[src/rtl/ram_pkg.sv]
// Shared definitions for the parametrised single-port RAM: controller state
// encoding, default geometry and the parity helper used by the optional
// RAM_PARITY_EN build.
package ram_pkg;

    typedef enum logic {
        ST_INIT = 1'b0,
        ST_IDLE = 1'b1
    } state_t;

    localparam int DEF_WIDTH = 8;
    localparam int DEF_DEPTH = 4;

    // Even parity (XOR of all bits); callers zero-extend data to 64 bits.
    function automatic logic even_parity(input logic [63:0] d);
        return ^d;
    endfunction

endpackage

[src/rtl/ram_sweep_ctrl.sv]
// Sweep controller for ram_sync_param: owns the INIT/IDLE state, the clear
// sweep pointer, the ready/busy decode and the array write-port mux.
module ram_sweep_ctrl
    import ram_pkg::*;
#(
    parameter int DEPTH = DEF_DEPTH,
    parameter int AW    = $clog2(DEPTH)
) (
    input  logic          clock,
    input  logic          clear,
    input  logic          req,
    input  logic          rw,
    input  logic [AW-1:0] address,
    input  logic          wipe,
    output logic          ready,
    output logic          busy,
    output logic          mem_we,
    output logic [AW-1:0] mem_addr,
    output logic          mem_zero,
    output logic          rd_en,
    output logic          addr_ok
);

    localparam logic [AW-1:0] LAST    = AW'(DEPTH - 1);
    localparam logic [AW:0]   DEPTH_W = (AW + 1)'(DEPTH);

    state_t        state, state_nxt;
    logic [AW-1:0] ptr, ptr_nxt;
    logic          accept;

    // State and sweep pointer; clear restarts the sweep from word 0.
    always_ff @(posedge clock or negedge clear) begin
        if (!clear) begin
            state <= ST_INIT;
            ptr   <= '0;
        end else begin
            state <= state_nxt;
            ptr   <= ptr_nxt;
        end
    end

    // Next state: sweep walks every word once, wipe re-enters the sweep.
    always_comb begin
        state_nxt = state;
        ptr_nxt   = ptr;
        case (state)
            ST_INIT: begin
                if (ptr == LAST) begin
                    state_nxt = ST_IDLE;
                    ptr_nxt   = '0;
                end else begin
                    ptr_nxt = ptr + 1'b1;
                end
            end
            ST_IDLE: begin
                if (wipe) begin
                    state_nxt = ST_INIT;
                    ptr_nxt   = '0;
                end
            end
            default: begin
                state_nxt = ST_INIT;
                ptr_nxt   = '0;
            end
        endcase
    end

    // Outputs: sweep owns the write port in INIT; wipe masks a same-cycle req.
    always_comb begin
        ready    = (state == ST_IDLE);
        busy     = (state != ST_IDLE);
        addr_ok  = ({1'b0, address} < DEPTH_W);
        accept   = (state == ST_IDLE) && !wipe && req;
        mem_we   = 1'b0;
        mem_addr = address;
        mem_zero = 1'b0;
        rd_en    = 1'b0;
        if (state == ST_INIT) begin
            mem_we   = 1'b1;
            mem_addr = ptr;
            mem_zero = 1'b1;
        end else if (accept) begin
            if (rw) begin
                mem_we = addr_ok;
            end else begin
                rd_en = 1'b1;
            end
        end
    end

endmodule

[src/rtl/ram_sync_param.sv]
// Parametrised synchronous single-port RAM (WIDTH x DEPTH) with req/ready
// handshake, registered read plus valid strobe and a hardware clear sweep.
// Optional build macro RAM_PARITY_EN adds a stored even-parity bit, a write
// parity-inject input and a read parity-error output (WIDTH <= 64).
module ram_sync_param
    import ram_pkg::*;
#(
    parameter  int WIDTH = DEF_WIDTH,
    parameter  int DEPTH = DEF_DEPTH,
    localparam int AW    = $clog2(DEPTH)
) (
    input  logic             clock,
    input  logic             clear,
    input  logic             req,
    input  logic             rw,
    input  logic [AW-1:0]    address,
    input  logic [WIDTH-1:0] i,
    input  logic             wipe,
`ifdef RAM_PARITY_EN
    input  logic             perr_inject,
    output logic             perr,
`endif
    output logic [WIDTH-1:0] o,
    output logic             valid,
    output logic             ready,
    output logic             busy
);

`ifdef RAM_PARITY_EN
    localparam int MW = WIDTH + 1;
`else
    localparam int MW = WIDTH;
`endif

    logic [MW-1:0] mem [DEPTH];
    logic          mem_we, mem_zero, rd_en, addr_ok;
    logic [AW-1:0] mem_addr;
    logic [MW-1:0] wr_word, rd_word;

    ram_sweep_ctrl #(
        .DEPTH (DEPTH),
        .AW    (AW)
    ) u_ctrl (
        .clock    (clock),
        .clear    (clear),
        .req      (req),
        .rw       (rw),
        .address  (address),
        .wipe     (wipe),
        .ready    (ready),
        .busy     (busy),
        .mem_we   (mem_we),
        .mem_addr (mem_addr),
        .mem_zero (mem_zero),
        .rd_en    (rd_en),
        .addr_ok  (addr_ok)
    );

    // Write word: zeros during the sweep (parity 0 is correct for zero data).
    always_comb begin
        wr_word = '0;
        if (!mem_zero) begin
`ifdef RAM_PARITY_EN
            wr_word = {even_parity(64'(i)) ^ perr_inject, i};
`else
            wr_word = i;
`endif
        end
        rd_word = addr_ok ? mem[address] : '0;
    end

    // Storage array; no reset, contents are defined by the sweep.
    always_ff @(posedge clock) begin
        if (mem_we) begin
            mem[mem_addr] <= wr_word;
        end
    end

    // Read register: o holds the last read; out-of-range reads return zero.
    always_ff @(posedge clock or negedge clear) begin
        if (!clear) begin
            o     <= '0;
            valid <= 1'b0;
`ifdef RAM_PARITY_EN
            perr  <= 1'b0;
`endif
        end else begin
            valid <= rd_en;
            if (rd_en) begin
                o <= addr_ok ? rd_word[WIDTH-1:0] : '0;
            end
`ifdef RAM_PARITY_EN
            perr <= rd_en && addr_ok &&
                    (rd_word[WIDTH] != even_parity(64'(rd_word[WIDTH-1:0])));
`endif
        end
    end

endmodule

[config.mk]
export PLATFORM = asap7
export DESIGN_NAME = ram_sync_param
export DESIGN_NICKNAME = d
export VERILOG_FILES = /design/src/rtl/ram_pkg.sv /design/src/rtl/ram_sweep_ctrl.sv /design/src/rtl/ram_sync_param.sv
export SDC_FILE = /design/constraint.sdc
export NUM_CORES = 1
export LEC_CHECK = 0
export BUFFER_PORTS_ARGS = -buffer_cell BUFx2_ASAP7_75t_R
export CORE_ASPECT_RATIO = 1.2
export CORE_MARGIN = 0.75
export CORE_UTILIZATION = 27
export CORNER = TC
export DETAILED_ROUTE_END_ITERATION = 7
export PLACE_DENSITY = 0.52
export SETUP_SLACK_MARGIN = 10.0
export SYNTH_ARGS = -nofsm -noshare
export SYNTH_HDL_FRONTEND = slang
export SYNTH_SLANG_ARGS = --single-unit
[constraint.sdc]
# times in ps, capacitances in fF
create_clock -name clock -period 380 [get_ports clock]
set_clock_uncertainty 10 [all_clocks]
set_input_delay 57 -clock clock [delete_from_list [all_inputs] [get_ports clock]]
set_output_delay 57 -clock clock [all_outputs]
set_load 0.5 [all_outputs]
==> flow_results.xml, run 1 <==
<?xml version="1.0" encoding="UTF-8"?>
<metrics>
  <group name="clocking">
    <metric name="cts.repair_timing.setup_buffer_count" unit="">0</metric>
    <metric name="cts_hold_buf" unit="">1</metric>
    <metric name="post_cts.resized_instances" unit="">0</metric>
    <metric name="clkSlewWorstSetupHoldPaths" unit="ps">24</metric>
    <metric name="clk_latency" unit="ps">57</metric>
    <metric name="clockRootBuffer" unit="">BUFx4_ASAP7_75t_R</metric>
    <metric name="clock_tree.buffer_depth" unit="">2</metric>
    <metric name="numCtsBuffers" unit="">5</metric>
    <metric name="cts_max_level" unit="">2</metric>
    <metric name="cts_tree" unit="">done</metric>
    <metric name="clock_sinks" unit="">44</metric>
  </group>
  <group name="floorplan">
    <metric name="floorplan.die_area" unit="µm²">150</metric>
    <metric name="fp.dieH" unit="µm">13.2</metric>
    <metric name="design.portCount" unit="">26</metric>
    <metric name="start_util" unit="%">27.4</metric>
    <metric name="core_area" unit="µm²">113</metric>
    <metric name="placementRows" unit="">43</metric>
    <metric name="dieWidth" unit="µm">11.3</metric>
  </group>
  <group name="worst_setup_path">
    <metric name="endpoint_kind" unit="">primary output</metric>
    <metric name="reg2reg_end" unit="">mem[1][0]</metric>
    <metric name="worst_path_cell_trace" unit="">INVx1 -&gt; BUFx2</metric>
    <metric name="start_kind" unit="">register</metric>
    <metric name="worst-endpoint-arrival" unit="ps">264</metric>
    <metric name="reg2regPathDepth" unit="">4</metric>
    <metric name="criticalPathCategory" unit="">reg2out</metric>
    <metric name="critPathSlowestCell" unit="">DFFASRHQNx1_ASAP7_75t_R</metric>
    <metric name="worst-r2r-setup-slack" unit="ps">77</metric>
    <metric name="critical_path.max_fanout" unit="">12</metric>
    <metric name="cpPeakStageDelay" unit="ps">99</metric>
    <metric name="critPathRequiredTime" unit="ps">313</metric>
    <metric name="worstReg2RegStart" unit="">u_ctrl.ready</metric>
  </group>
  <group name="sta">
    <metric name="hold_violations" unit="">0</metric>
    <metric name="clock.fmax" unit="MHz">3020</metric>
    <metric name="final_min_period_over_clock_period" unit="%">87.1</metric>
    <metric name="final_critical_path_setup_slack" unit="ps">49.1</metric>
    <metric name="drv_slew" unit="">0</metric>
    <metric name="fin_hold_ws" unit="ps">1.66</metric>
    <metric name="setup_total_negative_slack" unit="ps">0</metric>
    <metric name="slew_headroom" unit="%">55.3</metric>
    <metric name="final.min_clock_period" unit="ps">331</metric>
    <metric name="setup_repair_after_global_routing_missed_its_margin" unit="">no</metric>
    <metric name="slew_at_the_pin_closest_to_its_max_slew_limit" unit="ps">143</metric>
    <metric name="finalSetupViolCount" unit="">0</metric>
  </group>
  <group name="detailed_routing">
    <metric name="post-route-drc-count" unit="">0</metric>
    <metric name="drt_iter0_markers" unit="">33</metric>
    <metric name="via_count" unit="">2123</metric>
    <metric name="m2_wire_length" unit="µm">251</metric>
    <metric name="drt_wl_cell" unit="µm">1.58</metric>
    <metric name="drt_pre_antenna_iters" unit="">4</metric>
    <metric name="drt.antenna.violating_nets" unit="">0</metric>
    <metric name="m3_wirelength" unit="µm">266</metric>
    <metric name="detail_route.wirelength" unit="µm">570</metric>
    <metric name="wl_m4" unit="µm">36</metric>
    <metric name="avgViaCountPerCell" unit="">5.88</metric>
  </group>
  <group name="run_status">
    <metric name="status" unit="">finished clean</metric>
  </group>
  <group name="place">
    <metric name="io_buffer_count" unit="">25</metric>
    <metric name="placedInstanceArea" unit="µm²">34.8</metric>
    <metric name="post-dp-hpwl" unit="µm">432</metric>
    <metric name="replace_congestion" unit="">0.542</metric>
    <metric name="numPlacedInstances" unit="">352</metric>
    <metric name="pre_cts_slack" unit="ps">74.9</metric>
  </group>
  <group name="final_layout">
    <metric name="multiInputGateArea" unit="µm²">13.9</metric>
    <metric name="post_layout_nonfiller_instances" unit="">361</metric>
    <metric name="n_antenna_cell" unit="">0</metric>
    <metric name="seq_area" unit="µm²">13.9</metric>
    <metric name="layout.cell_area.non_filler" unit="µm²">35.7</metric>
    <metric name="n_fill_cell" unit="">595</metric>
    <metric name="drive_gt1_share" unit="%">38.5</metric>
    <metric name="flow.area_growth_from_synthesis" unit="%">15.0</metric>
    <metric name="layout.nets" unit="">289</metric>
  </group>
  <group name="synth">
    <metric name="post_synth_num_cell_types" unit="">27</metric>
    <metric name="syn_area_per_cell" unit="µm²">0.129</metric>
    <metric name="yosysSeqAreaShare" unit="%">44.7</metric>
    <metric name="post_synth_instance_area" unit="µm²">31.0</metric>
    <metric name="synthCells" unit="">240</metric>
    <metric name="ys_ff_latch" unit="">44</metric>
    <metric name="yosysWarningCount" unit="">1</metric>
  </group>
  <group name="min_path">
    <metric name="hold_path_class" unit="">in2async</metric>
  </group>
  <group name="power_and_ir_drop">
    <metric name="power-per-cell-area" unit="nW/µm²">12600</metric>
    <metric name="max-vdd-ir-drop" unit="mV">3.26</metric>
    <metric name="p_leak" unit="nW">29.3</metric>
  </group>
  <group name="grt">
    <metric name="grt_max_degree" unit="">39</metric>
    <metric name="grt_overflow" unit="">0</metric>
    <metric name="number_of_global_route_vias_before_repair" unit="">2007</metric>
    <metric name="global_route.usage.total" unit="%">5.05</metric>
    <metric name="grt_pass1_wl" unit="µm">947</metric>
  </group>
  <group name="run">
    <metric name="drv_cap" unit="">0</metric>
  </group>
</metrics>
[synth_stat cells]
cell | count | area [µm²]
INVx1_ASAP7_75t_R | 43 | 1.88
DFFHQNx1_ASAP7_75t_R | 32 | 9.33
AO21x2_ASAP7_75t_R | 30 | 3.06
NAND2x1_ASAP7_75t_R | 19 | 1.66
OA211x2_ASAP7_75t_R | 17 | 1.98
AND3x1_ASAP7_75t_R | 15 | 1.31
AND4x1_ASAP7_75t_R | 12 | 1.22
DFFASRHQNx1_ASAP7_75t_R | 12 | 4.55
OA21x2_ASAP7_75t_R | 10 | 1.02
OR3x1_ASAP7_75t_R | 9 | 0.787
AND2x2_ASAP7_75t_R | 7 | 0.612
AO21x1_ASAP7_75t_R | 7 | 0.612
AOI21x1_ASAP7_75t_R | 5 | 0.583
BUFx2_ASAP7_75t_R | 4 | 0.292
BUFx3_ASAP7_75t_R | 3 | 0.262
BUFx6f_ASAP7_75t_R | 3 | 0.437
BUFx4f_ASAP7_75t_R | 2 | 0.233
AND2x4_ASAP7_75t_R | 1 | 0.146
AND3x4_ASAP7_75t_R | 1 | 0.204
AO32x1_ASAP7_75t_R | 1 | 0.117
INVx4_ASAP7_75t_R | 1 | 0.0875
NAND2x2_ASAP7_75t_R | 1 | 0.146
NOR2x2_ASAP7_75t_R | 1 | 0.146
OAI21x1_ASAP7_75t_R | 1 | 0.117
OR2x2_ASAP7_75t_R | 1 | 0.0875
OR4x1_ASAP7_75t_R | 1 | 0.102
TIEHIx1_ASAP7_75t_R | 1 | 0.0437
[through the flow]
stage	power, mW	util (%)
2_1_floorplan	0.351	-
3_3_place_gp	0.376	30.7
3_5_place_dp	0.377	30.7
4_1_cts	0.455	31.5
5_1_grt	0.470	31.5
6_report	0.450	31.5
[per-layer routing]
metal / share of wire [%] / up-vias / global-route usage [%]
M1: - / 859 / -
M4: 6.3 / 21 / 1.87
M7: 0 / - / 0
M2: 44 / 1165 / 11.7
M6: 0 / 0 / 0
M3: 47 / 78 / 9.40
M5: 2.6 / 0 / 1.81
[registers in the layout (all words and copies together) (netlist names)]
signal,count
u_ctrl.ready,1
u_ctrl.ptr,2
o,8
mem,32
valid,1
[final cells by class]
type,instances,area share (%)
repair buffers,28,5.80
inverters,44,5.51
multi-input cells,139,39.0
clock buffers,8,2.33
tie cells,12,1.47
flip-flops and latches,44,38.9
well taps,86,7.02
[worst max-delay path by stage]
stage,start,to,slack [ps],cells past startpoint
2_1_floorplan,u_ctrl.ready,mem[1][0],143,6
3_3_place_gp,u_ctrl.ready,mem[1][3],82,4
3_5_place_dp,u_ctrl.ready,mem[1][2],75,4
4_1_cts,u_ctrl.ready,ready,46,2
5_1_grt,u_ctrl.ready,ready,33,2
6_report,u_ctrl.ready,ready,49,2
[worst max-delay path, delay by kind of cell, from the launching register on]
kind,cells,cell delay [ps]
buffers and inverters,2,102
DFF,1,99
[placed cells by master, fill, tap and decap left out]
master | netlist | final
OR2x2_ASAP7_75t_R | 1 | 1
NAND2x2_ASAP7_75t_R | 1 | 1
OA21x2_ASAP7_75t_R | 10 | 10
BUFx8_ASAP7_75t_R | 0 | 1
AND3x4_ASAP7_75t_R | 1 | 1
DFFHQNx1_ASAP7_75t_R | 32 | 32
BUFx3_ASAP7_75t_R | 3 | 2
NAND2x1_ASAP7_75t_R | 19 | 19
AND2x4_ASAP7_75t_R | 1 | 1
AND4x1_ASAP7_75t_R | 12 | 12
TIEHIx1_ASAP7_75t_R | 1 | 12
INVx1_ASAP7_75t_R | 43 | 43
AO21x2_ASAP7_75t_R | 30 | 30
AO21x1_ASAP7_75t_R | 7 | 7
INVx4_ASAP7_75t_R | 1 | 1
BUFx2_ASAP7_75t_R | 4 | 28
BUFx4_ASAP7_75t_R | 0 | 5
OA211x2_ASAP7_75t_R | 17 | 17
AOI21x1_ASAP7_75t_R | 5 | 5
NOR2x2_ASAP7_75t_R | 1 | 1
OAI21x1_ASAP7_75t_R | 1 | 1
OR4x1_ASAP7_75t_R | 1 | 1
AND2x2_ASAP7_75t_R | 7 | 7
AND3x1_ASAP7_75t_R | 15 | 15
AO32x1_ASAP7_75t_R | 1 | 1
DFFASRHQNx1_ASAP7_75t_R | 12 | 12
OR3x1_ASAP7_75t_R | 9 | 9
[kinds of logic after synthesis]
family	Yosys count	synth area share, %
other	1	0.141
and+or+nand+nor	68	20.7
AOI/OAI and AO/OA	71	24.1
buffers and inverters	56	10.3
DFF	44	44.7
[power by group]
part | internal [mW] | switching [mW]
registers | 0.181 | 0.0159
clock network | 0.0378 | 0.0424
logic | 0.0738 | 0.0989
total | 0.292 | 0.157
No activity file was read; power rests on OpenSTA's default activity.
==> inputs of run 2 (changes only) <==
- CORE_UTILIZATION: 27 -> 45
- PLACE_DENSITY: 0.52 -> 0.73
==> flow_results.xml, run 2 (synthesis gave the netlist of run 1 again) <==
<?xml version="1.0" encoding="UTF-8"?>
<metrics>
  <group name="detailed_routing">
    <metric name="via_count" unit="">2072</metric>
    <metric name="drt_pre_antenna_iters" unit="">4</metric>
    <metric name="drt.antenna.violating_nets" unit="">0</metric>
    <metric name="drt_wl_cell" unit="µm">1.52</metric>
    <metric name="drt_iter0_markers" unit="">44</metric>
    <metric name="avgViaCountPerCell" unit="">6.08</metric>
    <metric name="detail_route.wirelength" unit="µm">519</metric>
    <metric name="post-route-drc-count" unit="">0</metric>
  </group>
  <group name="sta">
    <metric name="setup_total_negative_slack" unit="ps">0</metric>
    <metric name="drv_slew" unit="">0</metric>
    <metric name="final_min_period_over_clock_period" unit="%">92.0</metric>
    <metric name="slew_at_the_pin_closest_to_its_max_slew_limit" unit="ps">145</metric>
    <metric name="hold_violations" unit="">0</metric>
    <metric name="final.min_clock_period" unit="ps">350</metric>
    <metric name="slew_headroom" unit="%">54.7</metric>
    <metric name="finalSetupViolCount" unit="">0</metric>
    <metric name="setup_repair_after_global_routing_missed_its_margin" unit="">no</metric>
    <metric name="clock.fmax" unit="MHz">2860</metric>
  </group>
  <group name="clocking">
    <metric name="numCtsBuffers" unit="">5</metric>
    <metric name="cts_max_level" unit="">2</metric>
    <metric name="clk_latency" unit="ps">55</metric>
    <metric name="clkSlewWorstSetupHoldPaths" unit="ps">40</metric>
    <metric name="cts_tree" unit="">done</metric>
    <metric name="cts_hold_buf" unit="">1</metric>
    <metric name="clockRootBuffer" unit="">BUFx2_ASAP7_75t_R</metric>
    <metric name="clock_sinks" unit="">44</metric>
    <metric name="clock_tree.buffer_depth" unit="">2</metric>
    <metric name="cts.repair_timing.setup_buffer_count" unit="">0</metric>
    <metric name="post_cts.resized_instances" unit="">0</metric>
  </group>
  <group name="grt">
    <metric name="number_of_global_route_vias_before_repair" unit="">1915</metric>
    <metric name="grt.busiest_layer" unit="">M2</metric>
    <metric name="grt_max_degree" unit="">31</metric>
    <metric name="global_route.usage.total" unit="%">7.21</metric>
    <metric name="grtUsagem2" unit="%">17.0</metric>
    <metric name="grt_pass1_wl" unit="µm">869</metric>
    <metric name="gr-usage-m4" unit="%">2.30</metric>
    <metric name="grt_use_m3" unit="%">14.0</metric>
    <metric name="grt_overflow" unit="">0</metric>
  </group>
  <group name="worst_setup_path">
    <metric name="timing.critical_path.to" unit="">ready</metric>
    <metric name="reg2reg_end" unit="">mem[1][7]</metric>
    <metric name="start_kind" unit="">register</metric>
    <metric name="critPathRequiredTime" unit="ps">313</metric>
    <metric name="worst-r2r-setup-slack" unit="ps">72</metric>
    <metric name="endpoint_kind" unit="">primary output</metric>
    <metric name="reg2regPathDepth" unit="">4</metric>
    <metric name="criticalPathCategory" unit="">reg2out</metric>
    <metric name="worst-endpoint-arrival" unit="ps">283</metric>
    <metric name="critical_path.max_fanout" unit="">18</metric>
    <metric name="crit_start" unit="">u_ctrl.ready</metric>
    <metric name="worstReg2RegStart" unit="">u_ctrl.ready</metric>
  </group>
  <group name="floorplan">
    <metric name="core_area" unit="µm²">67.4</metric>
    <metric name="floorplan.die_area" unit="µm²">96.2</metric>
    <metric name="fp.dieH" unit="µm">10.6</metric>
    <metric name="placementRows" unit="">33</metric>
    <metric name="start_util" unit="%">46.1</metric>
    <metric name="design.portCount" unit="">26</metric>
    <metric name="dieWidth" unit="µm">9.08</metric>
  </group>
  <group name="final_layout">
    <metric name="n_antenna_cell" unit="">0</metric>
    <metric name="n_fill_cell" unit="">385</metric>
    <metric name="largest-register" unit="">mem</metric>
    <metric name="flow.area_growth_from_synthesis" unit="%">12.8</metric>
    <metric name="final_core_util" unit="%">52.0</metric>
    <metric name="top_registers" unit="">mem (32), o (8), u_ctrl.ptr (2)</metric>
    <metric name="layout_commonest_cell" unit="">INVx1_ASAP7_75t_R</metric>
    <metric name="top_library_cells_by_usage_in_the_layout_fill_and_taps_aside" unit="">INVx1_ASAP7_75t_R (43), BUFx2_ASAP7_75t_R (32), DFFHQNx1_ASAP7_75t_R (32)</metric>
    <metric name="layout.nets" unit="">289</metric>
    <metric name="post_layout_nonfiller_instances" unit="">341</metric>
    <metric name="number_of_flip_flops_in_the_largest_register" unit="">32</metric>
    <metric name="drive_gt1_share" unit="%">38.5</metric>
  </group>
  <group name="power_and_ir_drop">
    <metric name="power-per-cell-area" unit="nW/µm²">12600</metric>
    <metric name="max-vdd-ir-drop" unit="mV">3.42</metric>
    <metric name="p_leak" unit="nW">29.1</metric>
  </group>
  <group name="place">
    <metric name="io_buffer_count" unit="">25</metric>
    <metric name="replace_congestion" unit="">0.548</metric>
    <metric name="numPlacedInstances" unit="">331</metric>
    <metric name="post-dp-hpwl" unit="µm">393</metric>
  </group>
  <group name="run">
    <metric name="drv_cap" unit="">0</metric>
  </group>
  <group name="run_status">
    <metric name="status" unit="">finished clean</metric>
  </group>
  <group name="min_path">
    <metric name="hold_path_class" unit="">in2async</metric>
  </group>
</metrics>
-- run 2: where the power goes --
part           total [mW]  internal, mW  switching, mW
combinational       0.172        0.0726         0.0995
clock              0.0721        0.0281         0.0440
sequential          0.196         0.180         0.0158
-- run 2: worst min path at each step --
| stage | to | cells after the start | slack, ps | start |
|---|---|---|---|---|
| after global routing | o[4] | 3 | 15 | clear |
| after global placement | u_ctrl.ptr[1] | 1 | 52 | clear |
| after detailed placement | o[0] | 1 | 52 | clear |
| after CTS | u_ctrl.ready | 2 | 1 | clear |
| after floorplan | o[0] | 0 | 26 | clear |
| final | u_ctrl.ready | 3 | 16 | clear |
-- run 2: area by class of cell --
type	count	area (µm²)	area share (%)
Clock buffer	7	0.656	1.87
Timing Repair Buffer	28	2.06	5.87
Tie cell	12	0.525	1.50
Inverter	44	1.97	5.62
Sequential cell	44	13.9	39.7
Tap cell	66	1.92	5.50
Multi-Input combinational cell	139	13.9	39.8
Clock inverter	1	0.0729	0.208
-- run 2: worst max-delay path, stage by stage (launching register included) --
cell	delay (ps)
DFFASRHQNx1_ASAP7_75t_R	103
INVx1_ASAP7_75t_R	82
BUFx2_ASAP7_75t_R	38
-- run 2: metrics by stage --
stage                     setup slack (ps)  hold slack, ps  instance area, µm²  power (mW)
after global placement                83.5            52.2                34.1       0.372
after floorplan                        143            25.8                31.5       0.351
after detailed placement              78.2            52.5                34.1       0.374
after global routing                  19.1            15.0                35.0       0.458
final                                 30.4            16.0                35.0       0.440
after CTS                             30.7            1.32                34.9       0.441
-- run 2: per-layer routing --
metal  vias up  routed length [µm]
M1         859                   -
M2        1097                 216
M3         101                 250
M4          15                  40
M5           0                  11
M6           0                   0
M7           -                   0
==> inputs of run 3 (changes only) <==
- CORE_UTILIZATION: 45 -> 25
- PLACE_DENSITY: 0.73 -> 0.5
==> flow_results.xml, run 3 (synthesis gave the netlist of run 1 again) <==
<?xml version="1.0" encoding="UTF-8"?>
<metrics>
  <group name="run_status">
    <metric name="status" unit="">finished clean</metric>
  </group>
  <group name="place">
    <metric name="io_buffer_count" unit="">25</metric>
    <metric name="post-dp-hpwl" unit="µm">434</metric>
    <metric name="numPlacedInstances" unit="">354</metric>
    <metric name="replace_congestion" unit="">0.525</metric>
    <metric name="placedInstanceArea" unit="µm²">34.9</metric>
  </group>
  <group name="clocking">
    <metric name="clkSlewWorstSetupHoldPaths" unit="ps">24</metric>
    <metric name="cts_max_level" unit="">2</metric>
    <metric name="clockRootBuffer" unit="">BUFx4_ASAP7_75t_R</metric>
    <metric name="clock_sinks" unit="">44</metric>
    <metric name="cts_tree" unit="">done</metric>
    <metric name="clk_latency" unit="ps">57</metric>
    <metric name="cts.repair_timing.setup_buffer_count" unit="">0</metric>
    <metric name="clock_tree.buffer_depth" unit="">2</metric>
    <metric name="numCtsBuffers" unit="">5</metric>
  </group>
  <group name="final_layout">
    <metric name="multiInputGateArea" unit="µm²">13.9</metric>
    <metric name="drive_gt1_share" unit="%">38.5</metric>
    <metric name="layout.cell_area.non_filler" unit="µm²">35.7</metric>
    <metric name="n_antenna_cell" unit="">0</metric>
    <metric name="layout_commonest_cell" unit="">INVx1_ASAP7_75t_R</metric>
    <metric name="largest-register" unit="">mem</metric>
    <metric name="post_layout_nonfiller_instances" unit="">363</metric>
    <metric name="top_registers" unit="">mem (32), o (8), u_ctrl.ptr (2)</metric>
    <metric name="number_of_flip_flops_in_the_largest_register" unit="">32</metric>
    <metric name="top_library_cells_by_usage_in_the_layout_fill_and_taps_aside" unit="">INVx1_ASAP7_75t_R (43), DFFHQNx1_ASAP7_75t_R (32), AO21x2_ASAP7_75t_R (30)</metric>
    <metric name="n_fill_cell" unit="">595</metric>
    <metric name="flow.area_growth_from_synthesis" unit="%">15.1</metric>
    <metric name="seq_area" unit="µm²">13.9</metric>
    <metric name="layout.nets" unit="">289</metric>
  </group>
  <group name="detailed_routing">
    <metric name="drt_wl_cell" unit="µm">1.71</metric>
    <metric name="drt_iter0_markers" unit="">31</metric>
    <metric name="detail_route.wirelength" unit="µm">620</metric>
    <metric name="via_count" unit="">2033</metric>
    <metric name="drt.antenna.violating_nets" unit="">0</metric>
    <metric name="avgViaCountPerCell" unit="">5.60</metric>
    <metric name="drt_pre_antenna_iters" unit="">4</metric>
    <metric name="post-route-drc-count" unit="">0</metric>
  </group>
  <group name="sta">
    <metric name="setup_total_negative_slack" unit="ps">0</metric>
    <metric name="hold_violations" unit="">0</metric>
    <metric name="setup_repair_after_global_routing_missed_its_margin" unit="">no</metric>
    <metric name="final_min_period_over_clock_period" unit="%">89.1</metric>
    <metric name="drv_slew" unit="">0</metric>
    <metric name="finalSetupViolCount" unit="">0</metric>
    <metric name="slew_headroom" unit="%">52.7</metric>
    <metric name="final.min_clock_period" unit="ps">339</metric>
    <metric name="clock.fmax" unit="MHz">2950</metric>
    <metric name="slew_at_the_pin_closest_to_its_max_slew_limit" unit="ps">151</metric>
  </group>
  <group name="worst_setup_path">
    <metric name="endpoint_kind" unit="">primary output</metric>
    <metric name="critPathSlowestCell" unit="">DFFASRHQNx1_ASAP7_75t_R</metric>
    <metric name="worst-endpoint-arrival" unit="ps">272</metric>
    <metric name="criticalPathCategory" unit="">reg2out</metric>
    <metric name="critPathRequiredTime" unit="ps">313</metric>
    <metric name="worst_path_cell_trace" unit="">INVx1 -&gt; BUFx3 -&gt; BUFx2</metric>
    <metric name="start_kind" unit="">register</metric>
    <metric name="cpPeakStageDelay" unit="ps">98</metric>
    <metric name="critical_path.max_fanout" unit="">13</metric>
  </group>
  <group name="power_and_ir_drop">
    <metric name="power_frac_comb" unit="%">39.1</metric>
    <metric name="p_leak" unit="nW">29.3</metric>
    <metric name="seq_power_share" unit="%">43.4</metric>
    <metric name="power.clock.fraction" unit="%">17.5</metric>
    <metric name="netSwitchingFraction" unit="%">35.7</metric>
    <metric name="power.switching" unit="µW">161</metric>
    <metric name="power-per-cell-area" unit="nW/µm²">12600</metric>
    <metric name="max-vdd-ir-drop" unit="mV">3.89</metric>
    <metric name="power.total" unit="µW">452</metric>
    <metric name="cell_internal_pwr" unit="µW">290</metric>
  </group>
  <group name="run">
    <metric name="drv_cap" unit="">0</metric>
  </group>
  <group name="floorplan">
    <metric name="start_util" unit="%">25.7</metric>
    <metric name="placementRows" unit="">44</metric>
    <metric name="dieWidth" unit="µm">11.7</metric>
    <metric name="floorplan.die_area" unit="µm²">160</metric>
    <metric name="fp.dieH" unit="µm">13.7</metric>
    <metric name="design.portCount" unit="">26</metric>
    <metric name="core_area" unit="µm²">121</metric>
  </group>
  <group name="min_path">
    <metric name="hold_path_class" unit="">in2async</metric>
  </group>
  <group name="grt">
    <metric name="grt_max_degree" unit="">39</metric>
    <metric name="global_route.usage.total" unit="%">4.97</metric>
    <metric name="number_of_global_route_vias_before_repair" unit="">1926</metric>
    <metric name="grt_overflow" unit="">0</metric>
    <metric name="grt_pass1_wl" unit="µm">990</metric>
  </group>
</metrics>
## run 3: cell count changes in the layout (fill, tap and decap cells not counted), sizes merged
cell / previous run / this run
BUF: 35 / 36
INV: 45 / 44
## run 3: timing repair
item	CTS	global route
gates resized for setup	0	0
setup endpoints to repair	0	0
hold endpoints to repair	12	0
hold buffers	1	0
## run 3: routing by layer
metal | global-route usage (%) | routed length, µm | part of all wire [%]
M2 | 11.8 | 273 | 44
M3 | 9.27 | 298 | 48
M4 | 1.73 | 34 | 5.5
M5 | 1.42 | 13 | 2.1
M6 | 0 | 0 | 0
M7 | 0 | 0 | 0
## run 3: area by class of cell
class	count	area share [%]
clock buffers	8	2.24
repair buffers	28	5.79
tie cells	12	1.47
flip-flops and latches	44	38.8
inverters	44	5.51
multi-input cells	139	39.0
well taps	88	7.18
## run 3: worst max-delay path, delay by kind of cell (launching register included)
| family | cells | cell delay, ps |
|---|---|---|
| buffers and inverters | 3 | 114 |
| DFF | 1 | 98 |
## run 3: through the flow
stage               utilization (%)  hold slack [ps]  setup slack [ps]
floorplan                         -             25.8               143
finish                         29.6             1.11              41.4
CTS                            29.6             1.76              35.2
global route                   29.6            0.521              25.9
detailed placement             28.9             52.6              70.4
global placement               28.9             52.5              76.5
## run 3: power groups by stage
stage               combinational, mW  clock (mW)  sequential [mW]
floorplan                       0.154           0            0.198
global placement                0.179           0            0.202
detailed placement              0.180           0            0.202
CTS                             0.180      0.0811            0.196
global route                    0.190      0.0847            0.198
finish                          0.177      0.0790            0.196
## run 3: final timing paths
kind,start,to,slack [ps],cells past startpoint
worst max register to register,u_ctrl.ready,mem[1][3],72,4
worst min-delay path,clear,u_ctrl.ready,1,2
worst max-delay path,u_ctrl.ready,ready,41,3
min in group clock,wipe,u_ctrl.ready,24,3
worst min register to register,mem[0][7],mem[0][7],58,2
max in group asynchronous,clear,o[6],341,2
